--- config.mk ---
export PLATFORM = asap7
export DESIGN_NAME = iq_age_sched
export DESIGN_NICKNAME = d
export VERILOG_FILES = /design/src/rtl/iq_age_sched.sv
export SDC_FILE = /design/constraint.sdc
export NUM_CORES = 1
export LEC_CHECK = 0
export BUFFER_PORTS_ARGS = -buffer_cell BUFx3_ASAP7_75t_R
export CAP_MARGIN = 5
export CORE_MARGIN = 1.5
export CORE_UTILIZATION = 55
export CORNER = TC
export CTS_CLUSTER_DIAMETER = 15
export DETAILED_ROUTE_END_ITERATION = 7
export GPL_TIMING_DRIVEN = 0
export HOLD_SLACK_MARGIN = 6.0
export PLACE_DENSITY = 0.86
export SETUP_SLACK_MARGIN = 20.0
export SYNTH_ARGS = -nofsm -noshare
export SYNTH_HDL_FRONTEND = slang
export SYNTH_SLANG_ARGS = --single-unit
--- constraint.sdc ---
# times in ps, capacitances in fF
create_clock -name clk -period 510 [get_ports clk]
set_clock_uncertainty 5 [all_clocks]
set_input_delay 51 -clock clk [delete_from_list [all_inputs] [get_ports clk]]
set_output_delay 51 -clock clk [all_outputs]
set_load 5 [all_outputs]
--- src/rtl/iq_age_sched.sv ---
// Oldest-first issue scheduler for a small issue queue: tracks occupancy, operand
// readiness, FU class and relative age (age matrix), and picks one entry per cycle.
module iq_age_sched #(
    parameter  int DEPTH  = 4,
    parameter  int PREG_W = 7,
    parameter  int ROB_W  = 3,
    parameter  int NUM_FU = 8,
    localparam int IDX_W  = $clog2(DEPTH),
    localparam int FU_W   = $clog2(NUM_FU),
    localparam int OCC_W  = IDX_W + 1
) (
    input  logic                  clk,
    input  logic                  rst,
    input  logic                  alloc_valid,
    output logic                  alloc_ready,
    output logic [IDX_W-1:0]      alloc_idx,
    input  logic [FU_W-1:0]       alloc_fu_sel,
    input  logic [ROB_W-1:0]      alloc_rob_idx,
    input  logic [PREG_W-1:0]     alloc_prs1,
    input  logic [PREG_W-1:0]     alloc_prs2,
    input  logic                  alloc_rs1_rdy,
    input  logic                  alloc_rs2_rdy,
    input  logic                  wb_valid,
    input  logic [PREG_W-1:0]     wb_rd,
    input  logic [NUM_FU-1:0]     fu_ready,
    output logic                  issue_valid,
    input  logic                  issue_ready,
    output logic [IDX_W-1:0]      issue_idx,
    output logic [ROB_W-1:0]      issue_rob_idx,
    input  logic                  mispredict,
    input  logic [2**ROB_W-1:0]   flush_mask,
    output logic [OCC_W-1:0]      occupancy
);

    // Handshakes: a dispatch transfers when alloc_valid && alloc_ready, an issue
    // transfers when issue_valid && issue_ready; both commit at the same rising edge.
    // Neither ready/valid output depends on the partner's valid/ready input.

    logic [DEPTH-1:0]  r_valid;
    logic [DEPTH-1:0]  r_rs1_rdy;
    logic [DEPTH-1:0]  r_rs2_rdy;
    logic [PREG_W-1:0] r_prs1    [DEPTH];
    logic [PREG_W-1:0] r_prs2    [DEPTH];
    logic [FU_W-1:0]   r_fu_sel  [DEPTH];
    logic [ROB_W-1:0]  r_rob_idx [DEPTH];
    logic [DEPTH-1:0]  r_age     [DEPTH];

    logic [DEPTH-1:0]  w_wk1;
    logic [DEPTH-1:0]  w_wk2;
    logic              w_wk_a1;
    logic              w_wk_a2;
    logic [DEPTH-1:0]  w_req;
    logic [DEPTH-1:0]  w_grant;
    logic [IDX_W-1:0]  w_grant_idx;
    logic [IDX_W-1:0]  w_alloc_idx;
    logic              w_has_free;
    logic              w_alloc_fire;
    logic              w_issue_fire;
    logic [OCC_W-1:0]  w_occ;

    // Physical register 0 is hard-wired ready and must never act as a wakeup tag.
    function automatic logic wk(input logic v, input logic [PREG_W-1:0] rd,
                                input logic [PREG_W-1:0] p);
        return v && (rd == p) && (rd != '0);
    endfunction

    always_comb begin
        w_wk_a1 = wk(wb_valid, wb_rd, alloc_prs1);
        w_wk_a2 = wk(wb_valid, wb_rd, alloc_prs2);
        w_wk1   = '0;
        w_wk2   = '0;
        w_req   = '0;
        for (int i = 0; i < DEPTH; i++) begin
            w_wk1[i] = wk(wb_valid, wb_rd, r_prs1[i]);
            w_wk2[i] = wk(wb_valid, wb_rd, r_prs2[i]);
            w_req[i] = r_valid[i] && (r_rs1_rdy[i] || w_wk1[i])
                       && (r_rs2_rdy[i] || w_wk2[i]) && fu_ready[r_fu_sel[i]];
        end
    end

    // An entry wins unless some other requester is older than it.
    always_comb begin
        w_grant     = '0;
        w_grant_idx = '0;
        for (int i = 0; i < DEPTH; i++) begin
            w_grant[i] = w_req[i];
            for (int j = 0; j < DEPTH; j++) begin
                if (j != i && w_req[j] && r_age[j][i]) begin
                    w_grant[i] = 1'b0;
                end
            end
        end
        for (int i = 0; i < DEPTH; i++) begin
            if (w_grant[i]) begin
                w_grant_idx = IDX_W'(i);
            end
        end
    end

    always_comb begin
        w_alloc_idx = '0;
        w_has_free  = 1'b0;
        for (int i = DEPTH - 1; i >= 0; i--) begin
            if (!r_valid[i]) begin
                w_alloc_idx = IDX_W'(i);
                w_has_free  = 1'b1;
            end
        end
    end

    always_comb begin
        w_occ = '0;
        for (int i = 0; i < DEPTH; i++) begin
            w_occ = w_occ + OCC_W'(r_valid[i]);
        end
    end

    assign alloc_ready   = w_has_free && !mispredict;
    assign alloc_idx     = w_alloc_idx;
    assign issue_valid   = (|w_grant) && !mispredict;
    assign issue_idx     = issue_valid ? w_grant_idx : '0;
    assign issue_rob_idx = issue_valid ? r_rob_idx[w_grant_idx] : '0;
    assign occupancy     = w_occ;
    assign w_alloc_fire  = alloc_valid && alloc_ready;
    assign w_issue_fire  = issue_valid && issue_ready;

    always_ff @(posedge clk) begin
        if (!rst) begin
            r_valid   <= '0;
            r_rs1_rdy <= '0;
            r_rs2_rdy <= '0;
            for (int i = 0; i < DEPTH; i++) begin
                r_prs1[i]    <= '0;
                r_prs2[i]    <= '0;
                r_fu_sel[i]  <= '0;
                r_rob_idx[i] <= '0;
                r_age[i]     <= '0;
            end
        end else begin
            for (int i = 0; i < DEPTH; i++) begin
                if (r_valid[i] && w_wk1[i]) r_rs1_rdy[i] <= 1'b1;
                if (r_valid[i] && w_wk2[i]) r_rs2_rdy[i] <= 1'b1;
                if (mispredict && flush_mask[r_rob_idx[i]]) r_valid[i] <= 1'b0;
            end
            if (w_issue_fire) begin
                r_valid[w_grant_idx] <= 1'b0;
            end
            // The new entry is younger than everything currently resident.
            if (w_alloc_fire) begin
                r_valid[w_alloc_idx]   <= 1'b1;
                r_rs1_rdy[w_alloc_idx] <= alloc_rs1_rdy || w_wk_a1;
                r_rs2_rdy[w_alloc_idx] <= alloc_rs2_rdy || w_wk_a2;
                r_prs1[w_alloc_idx]    <= alloc_prs1;
                r_prs2[w_alloc_idx]    <= alloc_prs2;
                r_fu_sel[w_alloc_idx]  <= alloc_fu_sel;
                r_rob_idx[w_alloc_idx] <= alloc_rob_idx;
                r_age[w_alloc_idx]     <= '0;
                for (int j = 0; j < DEPTH; j++) begin
                    if (IDX_W'(j) != w_alloc_idx) begin
                        r_age[j][w_alloc_idx] <= r_valid[j];
                    end
                end
            end
        end
    end

endmodule

--- asap7_excerpts/config.mk ---
# Some lines of asap7/config.mk
# The design's config.mk overrides what is set with ?=.
export DONT_USE_CELLS          = *x1p*_ASAP7* *xp*_ASAP7*
export DONT_USE_CELLS          += SDF* ICG*
export MIN_ROUTING_LAYER       ?= M2
export MIN_CLK_ROUTING_LAYER   ?= M4
export MAX_ROUTING_LAYER       ?= M7
--- asap7_excerpts/tech.lef ---
# Some lines of asap7/lef/asap7_tech_1x_201209.lef
LAYER M2
  TYPE ROUTING ;
  DIRECTION HORIZONTAL ;
  WIDTH 0.018 ;
  PITCH 0.045 0.036 ;
END M2
LAYER M3
  TYPE ROUTING ;
  DIRECTION VERTICAL ;
  PITCH 0.036 ;
  WIDTH 0.018 ;
END M3
LAYER M4
  TYPE ROUTING ;
  DIRECTION HORIZONTAL ;
  PITCH 0.048 ;
  WIDTH 0.024 ;
END M4
LAYER M5
  TYPE ROUTING ;
  DIRECTION VERTICAL ;
  PITCH 0.048 ;
  WIDTH 0.024 ;
END M5
LAYER M6
  TYPE ROUTING ;
  DIRECTION HORIZONTAL ;
  PITCH 0.064 ;
  WIDTH 0.032 ;
END M6
LAYER M7
  TYPE ROUTING ;
  DIRECTION VERTICAL ;
  PITCH 0.064 ;
  WIDTH 0.032 ;
  TYPE ROUTING ;
  DIRECTION VERTICAL ;
END M7
# Some lines of asap7/lef/asap7sc7p5t_28_R_1x_220121a.lef
SITE asap7sc7p5t
  CLASS CORE ;
  SIZE 0.054 BY 0.270 ;
END asap7sc7p5t
--- asap7_excerpts/setRC.tcl ---
# Some lines of asap7/setRC.tcl
# kohm/um and fF/um, for estimates until the routed wires are extracted.
set_layer_rc -layer M2 -resistance 4.62311E-02 -capacitance 1.84542E-01
set_layer_rc -layer M3 -resistance 3.63251E-02 -capacitance 1.53955E-01
set_layer_rc -layer M4 -resistance 2.03083E-02 -capacitance 1.89434E-01
set_layer_rc -layer M5 -resistance 1.93005E-02 -capacitance 1.71593E-01
set_layer_rc -layer M6 -resistance 1.18619E-02 -capacitance 1.76146E-01
set_layer_rc -layer M7 -resistance 1.25311E-02 -capacitance 1.47030E-01
set_wire_rc -signal -resistance 3.23151E-02 -capacitance 1.73323E-01
set_wire_rc -clock -resistance 5.13971E-02 -capacitance 1.44549E-01
--- asap7_excerpts/cells.lib ---
/* An excerpt, not the whole library; the values are those that the flow read. Cells: for some kinds
   of gate, the type with the most total area after synthesis (run 1). Some cells of the worst setup
   path after synthesis (run 1) are included. Some of that path's arcs have their delay table, in
   full. Where several tables fit an arc's edges, the slowest sets its delay; tables that set no
   delay on this path are left out. The other tables are samples, cut to their first index points.
   Units and nominal conditions, the same in each file, are given once. Everything else is left out.
   */
/* asap7/lib/NLDM/asap7sc7p5t_AO_RVT_TT_nldm_211120.lib.gz */
library (asap7sc7p5t_AO_RVT_TT_nldm_211120) {
  delay_model : table_lookup;
  capacitive_load_unit (1,ff);
  leakage_power_unit : "1pW";
  time_unit : "1ps";
  voltage_unit : "1V";
  nom_temperature : 25;
  nom_voltage : 0.7;
  operating_conditions (PVT_0P7V_25C) {
    process : 1;
    temperature : 25;
    voltage : 0.7;
  }
  cell (AO32x1_ASAP7_75t_R) {
    area : 0.11664;
    leakage_power () {
      value : 118.948;
    }
    pin (Y) {
      direction : output;
      function : "(A1 * A2 * A3) + (B1 * B2)";
      max_capacitance : 46.08;
    }
    pin (A1) {
      direction : input;
      capacitance : 0.502399;
    }
    pin (A2) {
      direction : input;
      capacitance : 0.416872;
    }
    pin (A3) {
      direction : input;
      capacitance : 0.465327;
    }
    pin (B1) {
      direction : input;
      capacitance : 0.443051;
    }
    pin (B2) {
      direction : input;
      capacitance : 0.401133;
    }
  }
}
/* asap7/lib/NLDM/asap7sc7p5t_INVBUF_RVT_TT_nldm_220122.lib.gz */
library (asap7sc7p5t_INVBUF_RVT_TT_nldm_211120) {
  lu_table_template (delay_template_7x7_x1) {
    variable_1 : input_net_transition;
    variable_2 : total_output_net_capacitance;
  }
  cell (BUFx6f_ASAP7_75t_R) {
    area : 0.1458;
    pin (Y) {
      direction : output;
      function : "A";
      max_capacitance : 184.32;
      timing () {
        related_pin : "A";
        timing_sense : positive_unate;
        timing_type : combinational;
        cell_rise (delay_template_7x7_x1) {
          index_1 ("5, 10, 20, 40, 80, 160, 320");
          index_2 ("2.88, 5.76, 11.52, 23.04, 46.08, 92.16, 184.32");
          values ( \
            "14.6889, 17.1104, 21.3629, 29.3102, 44.8283, 75.684, 137.297", \
            "16.4199, 18.8364, 23.095, 31.0416, 46.5694, 77.4367, 139.047", \
            "19.7255, 22.1322, 26.3731, 34.3126, 49.7557, 80.5637, 142.182", \
            "24.7103, 27.1907, 31.4782, 39.4574, 54.9336, 85.8037, 147.427", \
            "31.5073, 34.1041, 38.4662, 46.4557, 61.9693, 92.7839, 154.335", \
            "40.4254, 43.3018, 47.886, 55.9021, 71.342, 102.21, 164.215", \
            "51.7087, 55.0676, 60.1395, 68.4044, 83.7605, 114.497, 176.085" \
          );
        }
      }
    }
    pin (A) {
      direction : input;
      capacitance : 1.20287;
    }
  }
}
/* asap7/lib/NLDM/asap7sc7p5t_OA_RVT_TT_nldm_211120.lib.gz */
library (asap7sc7p5t_OA_RVT_TT_nldm_211120) {
  cell (OA211x2_ASAP7_75t_R) {
    area : 0.11664;
    leakage_power () {
      value : 158.446;
    }
    pin (Y) {
      direction : output;
      function : "(A1 * B * C) + (A2 * B * C)";
      max_capacitance : 92.16;
    }
    pin (A1) {
      direction : input;
      capacitance : 0.488092;
    }
    pin (A2) {
      direction : input;
      capacitance : 0.516908;
    }
    pin (B) {
      direction : input;
      capacitance : 0.393812;
    }
    pin (C) {
      direction : input;
      capacitance : 0.404454;
    }
  }
}
/* asap7/lib/NLDM/asap7sc7p5t_SEQ_RVT_TT_nldm_220123.lib */
library (asap7sc7p5t_SEQ_RVT_TT_nldm_220123) {
  power_lut_template (passive_power_template_7x1) {
    variable_1 : input_transition_time;
  }
  cell (DFFHQNx1_ASAP7_75t_R) {
    area : 0.2916;
    leakage_power () {
      value : 229.737;
    }
    pin (QN) {
      direction : output;
      function : "IQN";
      max_capacitance : 46.08;
    }
    pin (CLK) {
      direction : input;
      capacitance : 0.474736;
      internal_power () {
        when : "(!D * !QN)";
        fall_power (passive_power_template_7x1) {
          index_1 ("5, 10, 20");
          values ( \
            "0.573837, 0.570405, 0.564506" \
          );
        }
      }
    }
    pin (D) {
      direction : input;
      capacitance : 0.558822;
    }
    ff (IQN,IQNN) {
      clocked_on : "CLK";
      next_state : "!D";
    }
  }
}
/* asap7/lib/NLDM/asap7sc7p5t_SIMPLE_RVT_TT_nldm_211120.lib.gz */
library (asap7sc7p5t_SIMPLE_RVT_TT_nldm_211120) {
  lu_table_template (delay_template_7x7_x1) {
    variable_1 : input_net_transition;
    variable_2 : total_output_net_capacitance;
  }
  power_lut_template (power_template_7x7_x1) {
    variable_1 : input_transition_time;
    variable_2 : total_output_net_capacitance;
  }
  cell (NAND2x1_ASAP7_75t_R) {
    area : 0.08748;
    leakage_power () {
      value : 91.2355;
    }
    pin (Y) {
      direction : output;
      function : "(!A) + (!B)";
      max_capacitance : 46.08;
    }
    pin (A) {
      direction : input;
      capacitance : 0.990183;
    }
    pin (B) {
      direction : input;
      capacitance : 0.990331;
    }
  }
  cell (OR3x1_ASAP7_75t_R) {
    area : 0.08748;
    pin (Y) {
      direction : output;
      function : "(A) + (B) + (C)";
      max_capacitance : 46.08;
      timing () {
        related_pin : "C";
        timing_sense : positive_unate;
        timing_type : combinational;
        cell_fall (delay_template_7x7_x1) {
          index_1 ("5, 10, 20, 40, 80, 160, 320");
          index_2 ("0.72, 1.44, 2.88, 5.76, 11.52, 23.04, 46.08");
          values ( \
            "27.9606, 31.5357, 37.4773, 47.77, 66.8839, 104.335, 178.991", \
            "29.074, 32.6708, 38.621, 48.8835, 68.0187, 105.477, 180.134", \
            "31.1625, 34.7543, 40.6799, 50.9759, 70.111, 107.56, 182.219", \
            "34.8504, 38.4776, 44.4442, 54.7112, 73.8859, 111.315, 185.969", \
            "40.131, 43.9123, 50.0861, 60.5315, 79.814, 117.305, 191.944", \
            "47.9471, 51.9898, 58.5046, 69.3361, 88.8213, 126.511, 201.259", \
            "60.1479, 64.6324, 71.6151, 82.9485, 102.859, 140.383, 215.225" \
          );
        }
      }
    }
    pin (A) {
      direction : input;
      capacitance : 0.591509;
    }
    pin (B) {
      direction : input;
      capacitance : 0.553062;
    }
    pin (C) {
      direction : input;
      capacitance : 0.553348;
    }
  }
  cell (XNOR2x2_ASAP7_75t_R) {
    area : 0.16038;
    leakage_power () {
      value : 236.537;
    }
    pin (Y) {
      direction : output;
      function : "(A * B) + (!A * !B)";
      max_capacitance : 92.16;
      timing () {
        related_pin : "B";
        timing_sense : negative_unate;
        timing_type : combinational;
        when : "!A";
        cell_fall (delay_template_7x7_x1) {
          index_1 ("5, 10, 20, 40, 80, 160, 320");
          index_2 ("1.44, 2.88, 5.76, 11.52, 23.04, 46.08, 92.16");
          values ( \
            "34.1295, 37.7838, 43.7251, 54.0229, 73.1925, 110.789, 185.707", \
            "35.6131, 39.2336, 45.1802, 55.4651, 74.6497, 112.252, 187.178", \
            "38.2382, 41.883, 47.8217, 58.1077, 77.2829, 114.908, 189.825", \
            "42.1618, 45.8018, 51.7357, 62.0223, 81.1895, 118.785, 193.701", \
            "47.7911, 51.4048, 57.3205, 67.564, 86.7248, 124.338, 199.27", \
            "55.7011, 59.3283, 65.2642, 75.5284, 94.6766, 132.29, 207.137", \
            "66.5066, 70.1011, 76.0546, 86.3914, 105.582, 143.169, 218.006" \
          );
        }
      }
      internal_power () {
        related_pin : "B";
        when : "!A";
        rise_power (power_template_7x7_x1) {
          index_1 ("5, 10, 20");
          index_2 ("1.44, 2.88, 5.76");
          values ( \
            "0.489691, 0.497529, 0.505231", \
            "0.485732, 0.493245, 0.500665", \
            "0.479902, 0.487415, 0.495257" \
          );
        }
      }
    }
    pin (A) {
      direction : input;
      capacitance : 0.972655;
    }
    pin (B) {
      direction : input;
      capacitance : 0.940348;
    }
  }
}
======== Use of the excerpt's cells after synthesis (run 1) ========
instances and area
  cell type                      count  total area (um^2)
  DFFHQNx1                       104    30.326
  XNOR2x2                        58     9.302
  OA211x2                        58     6.765
  NAND2x1                        70     6.124
  AO32x1                         46     5.365
  OR3x1                          27     2.362
  BUFx6f                         8      1.166
  types not in the excerpt (31)  282    26.331
  total                          653    87.742

======== Slew, load and delay along the worst setup path after synthesis (run 1) ========
No wires, ideal clock.
launch
  path kind ............................... input -> output
  input arrival ........................... 51.0 ps
arc by arc
  cell type  pins     transitions   input transition (ps)  output load (fF)  arc delay (ps)
  BUFx6f     A -> Y   rise -> rise  0.0                    10.59             18.9
  XNOR2x2    B -> Y   rise -> fall  19.8                   0.55              35.9
  OR3x1      B -> Y   fall -> fall  9.1                    1.43              31.9
  OA31x2     A2 -> Y  fall -> fall  16.8                   0.51              24.5
  OR5x2      E -> Y   fall -> fall  10.3                   3.44              63.7
  OA211x2    A2 -> Y  fall -> fall  27.9                   1.20              37.8
  BUFx6f     A -> Y   fall -> fall  14.8                   6.54              22.1
  AND3x1     C -> Y   fall -> fall  12.2                   0.55              17.2
  OR3x1      C -> Y   fall -> fall  7.6                    0.88              29.4
  AOI221x1   B1 -> Y  fall -> rise  13.1                   5.00              40.2
at the end point
  data arrival time ....................... 372.7 ps
  required time ........................... 454.0 ps
  path slack .............................. 81.3 ps

==> impl_metrics.env, run 1 <==
export IMPL_max_stage_delay_ps=62
export IMPL_cts_htree_levels=3
export IMPL_startpoint_type="flop"
export IMPL_globalplace_congestion=0.592
export IMPL_yosys_warnings=1
export IMPL_route_final_wire_length_um=2040
export IMPL_drc_errors=0
export IMPL_track_usage=0.100
export IMPL_reg2reg_slack_ps=112
export IMPL_post_drt_via_cell_ratio=7.81
export IMPL_clock_latency_ps=68
export IMPL_worstSetupPathType="flop to output pin"
export IMPL_syn_inst=653
export IMPL_drtAntennaViolNets=0
export IMPL_cts_reportedPaths_clkPinSlew_ps=31
export IMPL_slew_headroom=0.707
export IMPL_path_cells="XNOR2x2 > OR4x1 > OA31x2 > OR5x2 > OA22x2 > BUFx6f > NAND2x2 > AO31x2 > AOI221x1 > BUFx3"
export IMPL_grt_max_degree=17
export IMPL_ys_seq_area_frac=0.346
export IMPL_power_density_nw_per_um2=4670
export IMPL_power_mw=0.469
export IMPL_fp_coreArea_sq_um=156
export IMPL_num_antenna_cells=0
export IMPL_cts_buffers=9
export IMPL_irDropWorstVdd_mv=1.81
export IMPL_finalSetupTns_ps=0
export IMPL_grt_pass1_vias=6202
export IMPL_critPathTopFamily="simple AND/OR/NAND/NOR gates"
export IMPL_drv_slew=0
export IMPL_synth_nets=705
export IMPL_synth_area_per_cell_sq_um=0.134
export IMPL_area_growth_pct=14.4
export IMPL_drt_initial_drc_count=142
export IMPL_total_leakage_power_nw=90.4
export IMPL_hold_path_depth=3
export IMPL_cts_buffer_depth=2
export IMPL_status="finished, final reports clean"
export IMPL_cts_tree="built"
export IMPL_root_buffer="BUFx4"
export IMPL_place_port_buffers=62
export IMPL_synth_top_cells_by_area="DFFHQNx1 35%, XNOR2x2 11%, OA211x2 7.7%"
export IMPL_period_share=0.991
export IMPL_cp_data_arrival_time_ps=449
export IMPL_ys_ff_latch=104
export IMPL_worstMarginPinSlew_ps=93.7
export IMPL_grt_remaining_overflow=0
export IMPL_yosys_area_top_type="DFFHQNx1"
export IMPL_dr_pass1_iters=4
export IMPL_die_area_sq_um=244
export IMPL_ff2ff_path_depth=11
export IMPL_cp_data_required_time_ps=454
export IMPL_maxCapViolCount=0
export IMPL_setup_violations_final=0
export IMPL_slowest_stage="OR5x2"
export IMPL_hpwlAfterDp_um=1530
export IMPL_fmax_mhz=1980
export IMPL_fin_crit_ps=505
export IMPL_start_util=0.561
export IMPL_cp_depth=10
export IMPL_synth_area_sq_um=87.7
export IMPL_floorplan_rows=46
export IMPL_rsz0062_at_grt="true"
export IMPL_critPathMaxFanout=7
export IMPL_cts_sinks=104
export IMPL_die_h_um=15.6
export IMPL_die_w_um=15.6
export IMPL_hold_violations=0
export IMPL_drive_gt1_frac=0.408
export IMPL_via_count=6684
export IMPL_post_drt_wl_per_cell_um=2.39
export IMPL_endpoint_kind="output pin"
export IMPL_synthDistinctLibCells=38
export IMPL_nets=811
export IMPL_grt_pass1_wl_um=3150
export IMPL_io_pins=63
export IMPL_holdCritPathClass="input pin to flop"
export IMPL_synth_top_area_frac=0.346
export IMPL_worst_path_buf_inv=2
[through the flow]
stage | instance area [sq um] | hold slack [ps] | cells | utilization | setup slack, ps
global route | 100 | 9.03 | 856 | 0.642 | -9.19
detailed placement | 95.8 | 49.2 | 807 | 0.613 | 34.0
CTS | 100 | 7.43 | 852 | 0.640 | 5.51
global placement | 95.8 | 48.3 | 807 | 0.613 | 38.6
floorplan | 87.7 | 46.1 | 653 | - | 81.3
finish | 100 | 13.1 | 856 | 0.642 | 4.73
[final timing paths]
check                  start          endpoint
max             r_prs2[2][0]  issue_rob_idx[0]
min reg2reg      r_age[0][1]       r_age[0][1]
max reg2reg     r_prs2[2][0]        r_valid[1]
min          alloc_fu_sel[1]    r_fu_sel[1][1]
[placed cells by master, fill, tap and decap left out, types with 14 or more instances in the layout]
master	netlist	final
AO22x1	22	22
AO32x1	46	46
BUFx2	36	58
BUFx3	1	71
DFFHQNx1	104	104
INVx1	90	90
NAND2x1	70	70
OA211x2	58	58
OR3x1	27	27
OR4x1	18	18
XNOR2x1	14	14
XNOR2x2	58	58
[timing repair]
item | CTS | global route
gates resized for setup | 4 | 0
hold buffers | 21 | 1
hold endpoints to repair | 61 | 1
setup buffers | 8 | 3
endpoints found under the setup margin | 5 | 6
pin swaps | 8 | 4
[synth_stat cells, drive strengths merged]
master	instances
OA211	58
AOI221	3
DFFHQN	104
INV	90
AOI211	3
OR3	27
AO32	46
AO31	1
NAND3	1
AO211	1
OR2	1
FA	1
AOI22	1
OA31	8
AND2	10
OR5	4
AND3	13
OR4	18
OA22	4
AO22	22
OAI21	2
OA21	10
NAND2	71
NOR2	8
AOI21	11
BUF	46
AND4	6
XNOR2	72
AO21	9
OAI22	2
[cells by family after synthesis]
family	count (synthesis)	share of synthesized area
XOR/XNOR	72	0.134
adder cells (fa/ha/maj)	1	0.00233
AO/OA/AOI/OAI	181	0.259
AND/OR/NAND/NOR	159	0.167
flip-flops	104	0.346
buffers and inverters	136	0.0921
[state kept, by name, summed over array words and instances, names as in the netlist]
register   cells
r_prs1        28
r_prs2        28
r_age         12
r_fu_sel      12
r_rob_idx     12
r_rs1_rdy      4
r_rs2_rdy      4
r_valid        4
[layout make-up]
cell class                      count  area [sq um]
Tap cell                           92          2.68
Clock buffer                       14          1.59
Buffer                             46          4.20
Fill cell                         743          55.9
Inverter                           90          3.94
Multi-Input combinational cell    413          49.3
Sequential cell                   104          30.3
Clock inverter                      2         0.219
Timing Repair Buffer               95          8.11
[per-layer routing]
| metal | global-route usage | vias up | part of all wire | wire (um) |
|---|---|---|---|---|
| M6 | 0 | 0 | 0 | 0 |
| M2 | 0.218 | 3604 | 0.34 | 702 |
| M1 | - | 2500 | - | - |
| M5 | 0.0171 | 0 | 0.020 | 40 |
| M4 | 0.0330 | 41 | 0.13 | 267 |
| M7 | 0 | - | 0 | 0 |
| M3 | 0.215 | 539 | 0.51 | 1030 |
[where the power goes]
part	internal [mW]	leakage, nW	switching [mW]
Clock	0.0570	2.21	0.0811
Combinational	0.0428	65.3	0.0386
Sequential	0.246	22.9	0.00335
Total	0.346	90.4	0.123
[worst min-delay path: stages]
cell	delay, ps
BUFx2	15
BUFx3	18
AO32x1	20
(Power assumes the default switching activity.)
==> inputs of run 2 (changes only) <==
- SETUP_SLACK_MARGIN: 20.0 -> 40.0
==> run 2 against run 1 <==
Combinational power about the same. Sequential share of layout area about the same. Count of clock-buffer cells in the layout unchanged. Cell count decreased by 0.12%. Largest power group unchanged. Fmax about the same. Worst setup slack about the same. Register-to-register slack about the same. First-iteration DRC count increased by 30%. Highest routed layer unchanged. Sequential power about the same. Total power about the same. Clock power about the same.
==> impl_metrics.env, run 2 (synthesis gave the netlist of run 1 again) <==
export IMPL_track_usage=0.100
export IMPL_clock_latency_ps=68
export IMPL_hold_path_startpoint="alloc_fu_sel[1]"
export IMPL_rsz0062_at_grt="true"
export IMPL_setup_violations_final=0
export IMPL_cts_htree_levels=3
export IMPL_num_antenna_cells=0
export IMPL_post_drt_wl_per_cell_um=2.39
export IMPL_grt_max_degree=17
export IMPL_fin_ws_ps=4.75
export IMPL_endpoint_kind="output pin"
export IMPL_fmax_mhz=1980
export IMPL_r2r_end="r_valid[1]"
export IMPL_cts_reportedPaths_clkPinSlew_ps=30
export IMPL_m4_length_um=283
export IMPL_maxCapViolCount=0
export IMPL_grt_pass1_vias=6203
export IMPL_root_buffer="BUFx4"
export IMPL_dp_slack_ps=34.0
export IMPL_power_density_nw_per_um2=4670
export IMPL_dr_pass1_iters=4
export IMPL_start_util=0.561
export IMPL_fin_crit_ps=505
export IMPL_worstMarginPinSlew_ps=93.9
export IMPL_route_final_wire_length_um=2050
export IMPL_total_leakage_power_nw=90.2
export IMPL_cts_tree="built"
export IMPL_grt_remaining_overflow=0
export IMPL_reg_largest_list="r_prs1 x28, r_prs2 x28"
export IMPL_drtAntennaViolNets=0
export IMPL_floorplan_rows=46
export IMPL_holdCritPathClass="input pin to flop"
export IMPL_drt_initial_drc_count=185
export IMPL_power_mw=0.469
export IMPL_startpoint_type="flop"
export IMPL_cp_data_arrival_time_ps=449
export IMPL_cp_startpoint="r_prs2[2][0]"
export IMPL_worstSetupPathType="flop to output pin"
export IMPL_ff2ff_path_depth=11
export IMPL_holdPathEnd="r_fu_sel[1][1]"
export IMPL_drc_errors=0
export IMPL_globalplace_congestion=0.592
export IMPL_r2r_start="r_prs2[2][0]"
export IMPL_period_share=0.991
export IMPL_wl_m2_um=689
export IMPL_cts_sinks=104
export IMPL_post_drt_via_cell_ratio=7.75
export IMPL_final_cell_mix="104 x DFFHQNx1, 90 x INVx1, 70 x NAND2x1, 70 x BUFx3"
export IMPL_fp_coreArea_sq_um=156
export IMPL_cp_data_required_time_ps=454
export IMPL_path_cells="XNOR2x2 > OR4x1 > OA31x2 > OR5x2 > OA22x2 > BUFx6f > NAND2x2 > AO31x2 > AOI221x1 > BUFx3"
export IMPL_grt_pass1_wl_um=3150
export IMPL_status="finished, final reports clean"
export IMPL_hold_path_depth=3
export IMPL_cts_buffers=9
export IMPL_max_stage_delay_ps=62
export IMPL_die_area_sq_um=244
export IMPL_slew_headroom=0.707
export IMPL_slowest_stage="OR5x2"
export IMPL_drive_gt1_frac=0.408
export IMPL_route_m3_wl_um=1030
export IMPL_nets=810
export IMPL_via_count=6627
export IMPL_hold_violations=0
export IMPL_layout_commonest_cell="DFFHQNx1"
export IMPL_die_h_um=15.6
export IMPL_reg2reg_slack_ps=112
export IMPL_io_pins=63
export IMPL_die_w_um=15.6
export IMPL_irDropWorstVdd_mv=1.80
export IMPL_critPathMaxFanout=7
export IMPL_highest_layer="M5"
export IMPL_drv_slew=0
export IMPL_cts_buffer_depth=2
export IMPL_finalSetupTns_ps=0
export IMPL_hpwlAfterDp_um=1530
export IMPL_area_growth_pct=14.3
export IMPL_place_port_buffers=62
-- run 2: cell count changes in the layout (fill, tap and decap cells not counted) --
cell / before / now
BUFx3: 71 / 70
-- run 2: worst max path at each step --
stage / to / cells after the start
floorplan: issue_rob_idx[2] / 10
global placement: issue_rob_idx[2] / 12
detailed placement: issue_rob_idx[0] / 12
CTS: issue_rob_idx[0] / 10
global route: issue_rob_idx[0] / 10
finish: issue_rob_idx[0] / 10
-- run 2: final cells by class --
type	count	area, sq um
buffer	46	4.20
sequential	104	30.3
fill	743	56.0
timing repair buffer	94	8.02
clock inverter	2	0.219
tap	92	2.68
inverter	90	3.94
clock buffer	14	1.59
multi-input combinational	413	49.3
-- run 2: power by group --
part           switching [mW]  leakage, nW  internal [mW]
clock                  0.0810         2.21         0.0570
sequential            0.00333         22.9          0.246
combinational          0.0386         65.1         0.0428
total                   0.123         90.2          0.346
-- run 2: stage by stage --
| stage | instances | utilization | cell area [sq um] | hold slack [ps] |
|---|---|---|---|---|
| 2_1_floorplan | 653 | - | 87.7 | 46.1 |
| 3_3_place_gp | 807 | 0.613 | 95.8 | 48.3 |
| 3_5_place_dp | 807 | 0.613 | 95.8 | 49.2 |
| 4_1_cts | 852 | 0.640 | 100 | 7.43 |
| 5_1_grt | 855 | 0.642 | 100 | 9.03 |
| 6_report | 855 | 0.642 | 100 | 13.6 |
-- run 2: critical path: cells and delay by family, from the launching register on --
kind,cells,cell delay (ps)
and+or+nand+nor,3,122
AOI/OAI and AO/OA,4,107
DFF,1,61
buffers and inverters,2,51
xor gates and xnor gates,1,38
-- run 2: repair_timing --
item | in CTS | in global routing
setup endpoints to repair | 6 | 6
endpoints found under the hold margin | 61 | 1
gates resized for setup | 4 | 0
gates cloned | 0 | 0
pin swaps | 10 | 4
hold buffers | 21 | 1
setup buffers | 8 | 2
-- run 2: routing by layer --
layer / track usage / vias to the layer above
M1: - / 2498
M6: 0 / 0
M4: 0.0330 / 39
M3: 0.215 / 521
M5: 0.0171 / 0
M2: 0.218 / 3569
M7: 0 / -
==> inputs of run 3 (changes only) <==
- ABC_AREA: default -> 1
==> run 3 against run 2 <==
Hold slack worse by 2.3 ps. Routed wire length is 1.6% lower. First-iteration DRC count is 35% lower. Synthesized cell count is 12% higher. Total power is 2.5% lower.
==> impl_metrics.env, run 3 <==
export IMPL_drtAntennaViolNets=0
export IMPL_holdCritPathClass="input pin to flop"
export IMPL_start_util=0.559
export IMPL_hold_violations=0
export IMPL_slew_headroom=0.692
export IMPL_grt_pass1_wl_um=3120
export IMPL_synth_top_area_frac=0.334
export IMPL_fp_coreArea_sq_um=162
export IMPL_fillers=825
export IMPL_die_h_um=15.8
export IMPL_rsz0062_at_grt="true"
export IMPL_grt_remaining_overflow=0
export IMPL_reg_largest_list="r_prs1 x28, r_prs2 x28"
export IMPL_synth_nets=781
export IMPL_total_leakage_power_nw=89.7
export IMPL_cts_tree="built"
export IMPL_pwr_share_seq=0.537
export IMPL_cts_buffers=9
export IMPL_cts_sinks=104
export IMPL_via_count=6969
export IMPL_die_w_um=15.8
export IMPL_drc_errors=0
export IMPL_track_usage=0.0985
export IMPL_syn_inst=729
export IMPL_cp_data_arrival_time_ps=427
export IMPL_root_buffer="BUFx4"
export IMPL_startpoint_type="flop"
export IMPL_endpoint_kind="output pin"
export IMPL_drv_slew=0
export IMPL_power_density_nw_per_um2=4450
export IMPL_switching_share=0.262
export IMPL_yosys_warnings=1
export IMPL_die_area_sq_um=251
export IMPL_async_reset_ff_frac=0
export IMPL_irDropWorstVdd_mv=1.67
export IMPL_fmax_mhz=2070
export IMPL_synth_area_per_cell_sq_um=0.125
export IMPL_finalSetupTns_ps=0
export IMPL_final_area_sq_um=103
export IMPL_ys_flop_type="DFFHQNx1"
export IMPL_worstMarginPinSlew_ps=98.4
export IMPL_yosys_area_top_type="DFFHQNx1"
export IMPL_fin_crit_ps=483
export IMPL_clock_latency_ps=67
export IMPL_critPathMaxFanout=4
export IMPL_nets=880
export IMPL_cts_buffer_depth=2
export IMPL_period_share=0.948
export IMPL_ys_seq_area_frac=0.334
export IMPL_layout_commonest_cell="INVx1"
export IMPL_post_drt_via_cell_ratio=7.52
export IMPL_power_switching_mw=0.120
export IMPL_intPower_mw=0.337
export IMPL_dr_pass1_iters=4
export IMPL_synthDistinctLibCells=32
export IMPL_ys_ff_latch=104
export IMPL_cts_htree_levels=3
export IMPL_synth_common_cells="138 x INVx1, 104 x DFFHQNx1, 54 x NAND2x1, 49 x AO21x1, 49 x AO32x1"
export IMPL_num_antenna_cells=0
export IMPL_drive_gt1_frac=0.293
export IMPL_synth_top_cells_by_area="DFFHQNx1 33%, INVx1 6.6%, AO22x1 6.4%"
export IMPL_synth_most_common_cell="INVx1"
export IMPL_post_drt_wl_per_cell_um=2.17
export IMPL_floorplan_rows=47
export IMPL_area_growth_pct=13.2
export IMPL_grt_pass1_vias=6292
export IMPL_comb_power_share=0.160
export IMPL_drt_initial_drc_count=120
export IMPL_final_cell_mix="136 x INVx1, 104 x DFFHQNx1, 72 x BUFx3"
export IMPL_place_port_buffers=60
export IMPL_route_final_wire_length_um=2010
export IMPL_worstSetupPathType="flop to output pin"
export IMPL_status="finished, final reports clean"
export IMPL_cts_reportedPaths_clkPinSlew_ps=29
export IMPL_setup_violations_final=0
export IMPL_grt_max_degree=16
export IMPL_placed_area_sq_um=98.8
export IMPL_hpwlAfterDp_um=1550
export IMPL_globalplace_congestion=0.586
export IMPL_io_pins=63
export IMPL_maxCapViolCount=0
export IMPL_cp_data_required_time_ps=454
export IMPL_synth_area_sq_um=90.8
export IMPL_power_share_clock=0.303
-- run 3: worst max-delay path, cell delays in order, from the launching register on --
cell      delay (ps)
DFFHQNx1          61
BUFx3             28
OA21x2            25
AOI21x1           13
AOI21x1           12
NAND2x1           20
INVx1             13
NAND2x1           24
NOR3x1            18
NOR2x1            20
NAND2x2           17
INVx2             12
BUFx3             20
AO21x1            22
OAI21x1           13
AOI21x1           13
BUFx3             25
-- run 3: cell type report --
class / count / area (sq um) / share of cell area
Sequential cell: 104 / 30.3 / 0.295
Tap cell: 94 / 2.74 / 0.0267
Timing Repair Buffer: 88 / 7.39 / 0.0719
Inverter: 141 / 6.28 / 0.0611
Clock inverter: 1 / 0.0729 / 0.000709
Buffer: 33 / 2.77 / 0.0269
Multi-Input combinational cell: 451 / 51.5 / 0.501
Clock buffer: 15 / 1.71 / 0.0166
-- run 3: timing repair --
item,CTS,global route
setup buffers,6,1
hold buffers,20,1
pin swaps,5,3
endpoints found under the setup margin,5,5
resized for setup,4,0
hold endpoints to repair,77,1
-- run 3: path summary, 6_finish.rpt --
kind                       start               end  slack [ps]  depth (start not counted)
hold / removal               rst        r_valid[0]          11                          4
hold reg to reg     r_prs2[2][3]      r_prs2[2][3]          49                          1
setup reg to reg      r_valid[0]      r_prs1[1][3]         114                          8
setup / recovery  r_fu_sel[3][1]  issue_rob_idx[0]          27                         16
-- run 3: cells by family after synthesis --
kind of cell,share of synthesized area
compound gates,0.297
buf+inv,0.0992
simple gates,0.181
flops,0.334
xor+xnor,0.0865
fa+ha+maj,0.00225
-- run 3: metal layers --
layer / GRT usage / vias to the layer above / wire [um]
M7: 0 / - / 0
M6: 0 / 0 / 0
M5: 0.0254 / 0 / 52
M4: 0.0198 / 47 / 262
M3: 0.202 / 517 / 986
M2: 0.229 / 3744 / 709
M1: - / 2661 / -
-- run 3: power by group through the flow --
stage / logic [mW] / clock network, mW / registers, mW
after global routing: 0.0762 / 0.144 / 0.245
after detailed placement: 0.0699 / 0 / 0.256
after global placement: 0.0694 / 0 / 0.256
after CTS: 0.0728 / 0.137 / 0.245
after floorplan: 0.0486 / 0 / 0.256
final: 0.0733 / 0.138 / 0.245
-- run 3: per-stage QoR --
stage                     std cells  hold slack, ps  power [mW]  setup slack (ps)  utilization
after floorplan                 729            48.1       0.304              97.6            -
after global placement          883            49.1       0.325              59.5        0.608
after detailed placement        883            49.8       0.326              58.9        0.608
after CTS                       925            6.52       0.456              27.8        0.632
after global routing            927            8.21       0.466              7.51        0.633
final                           927            11.3       0.457              26.5        0.633
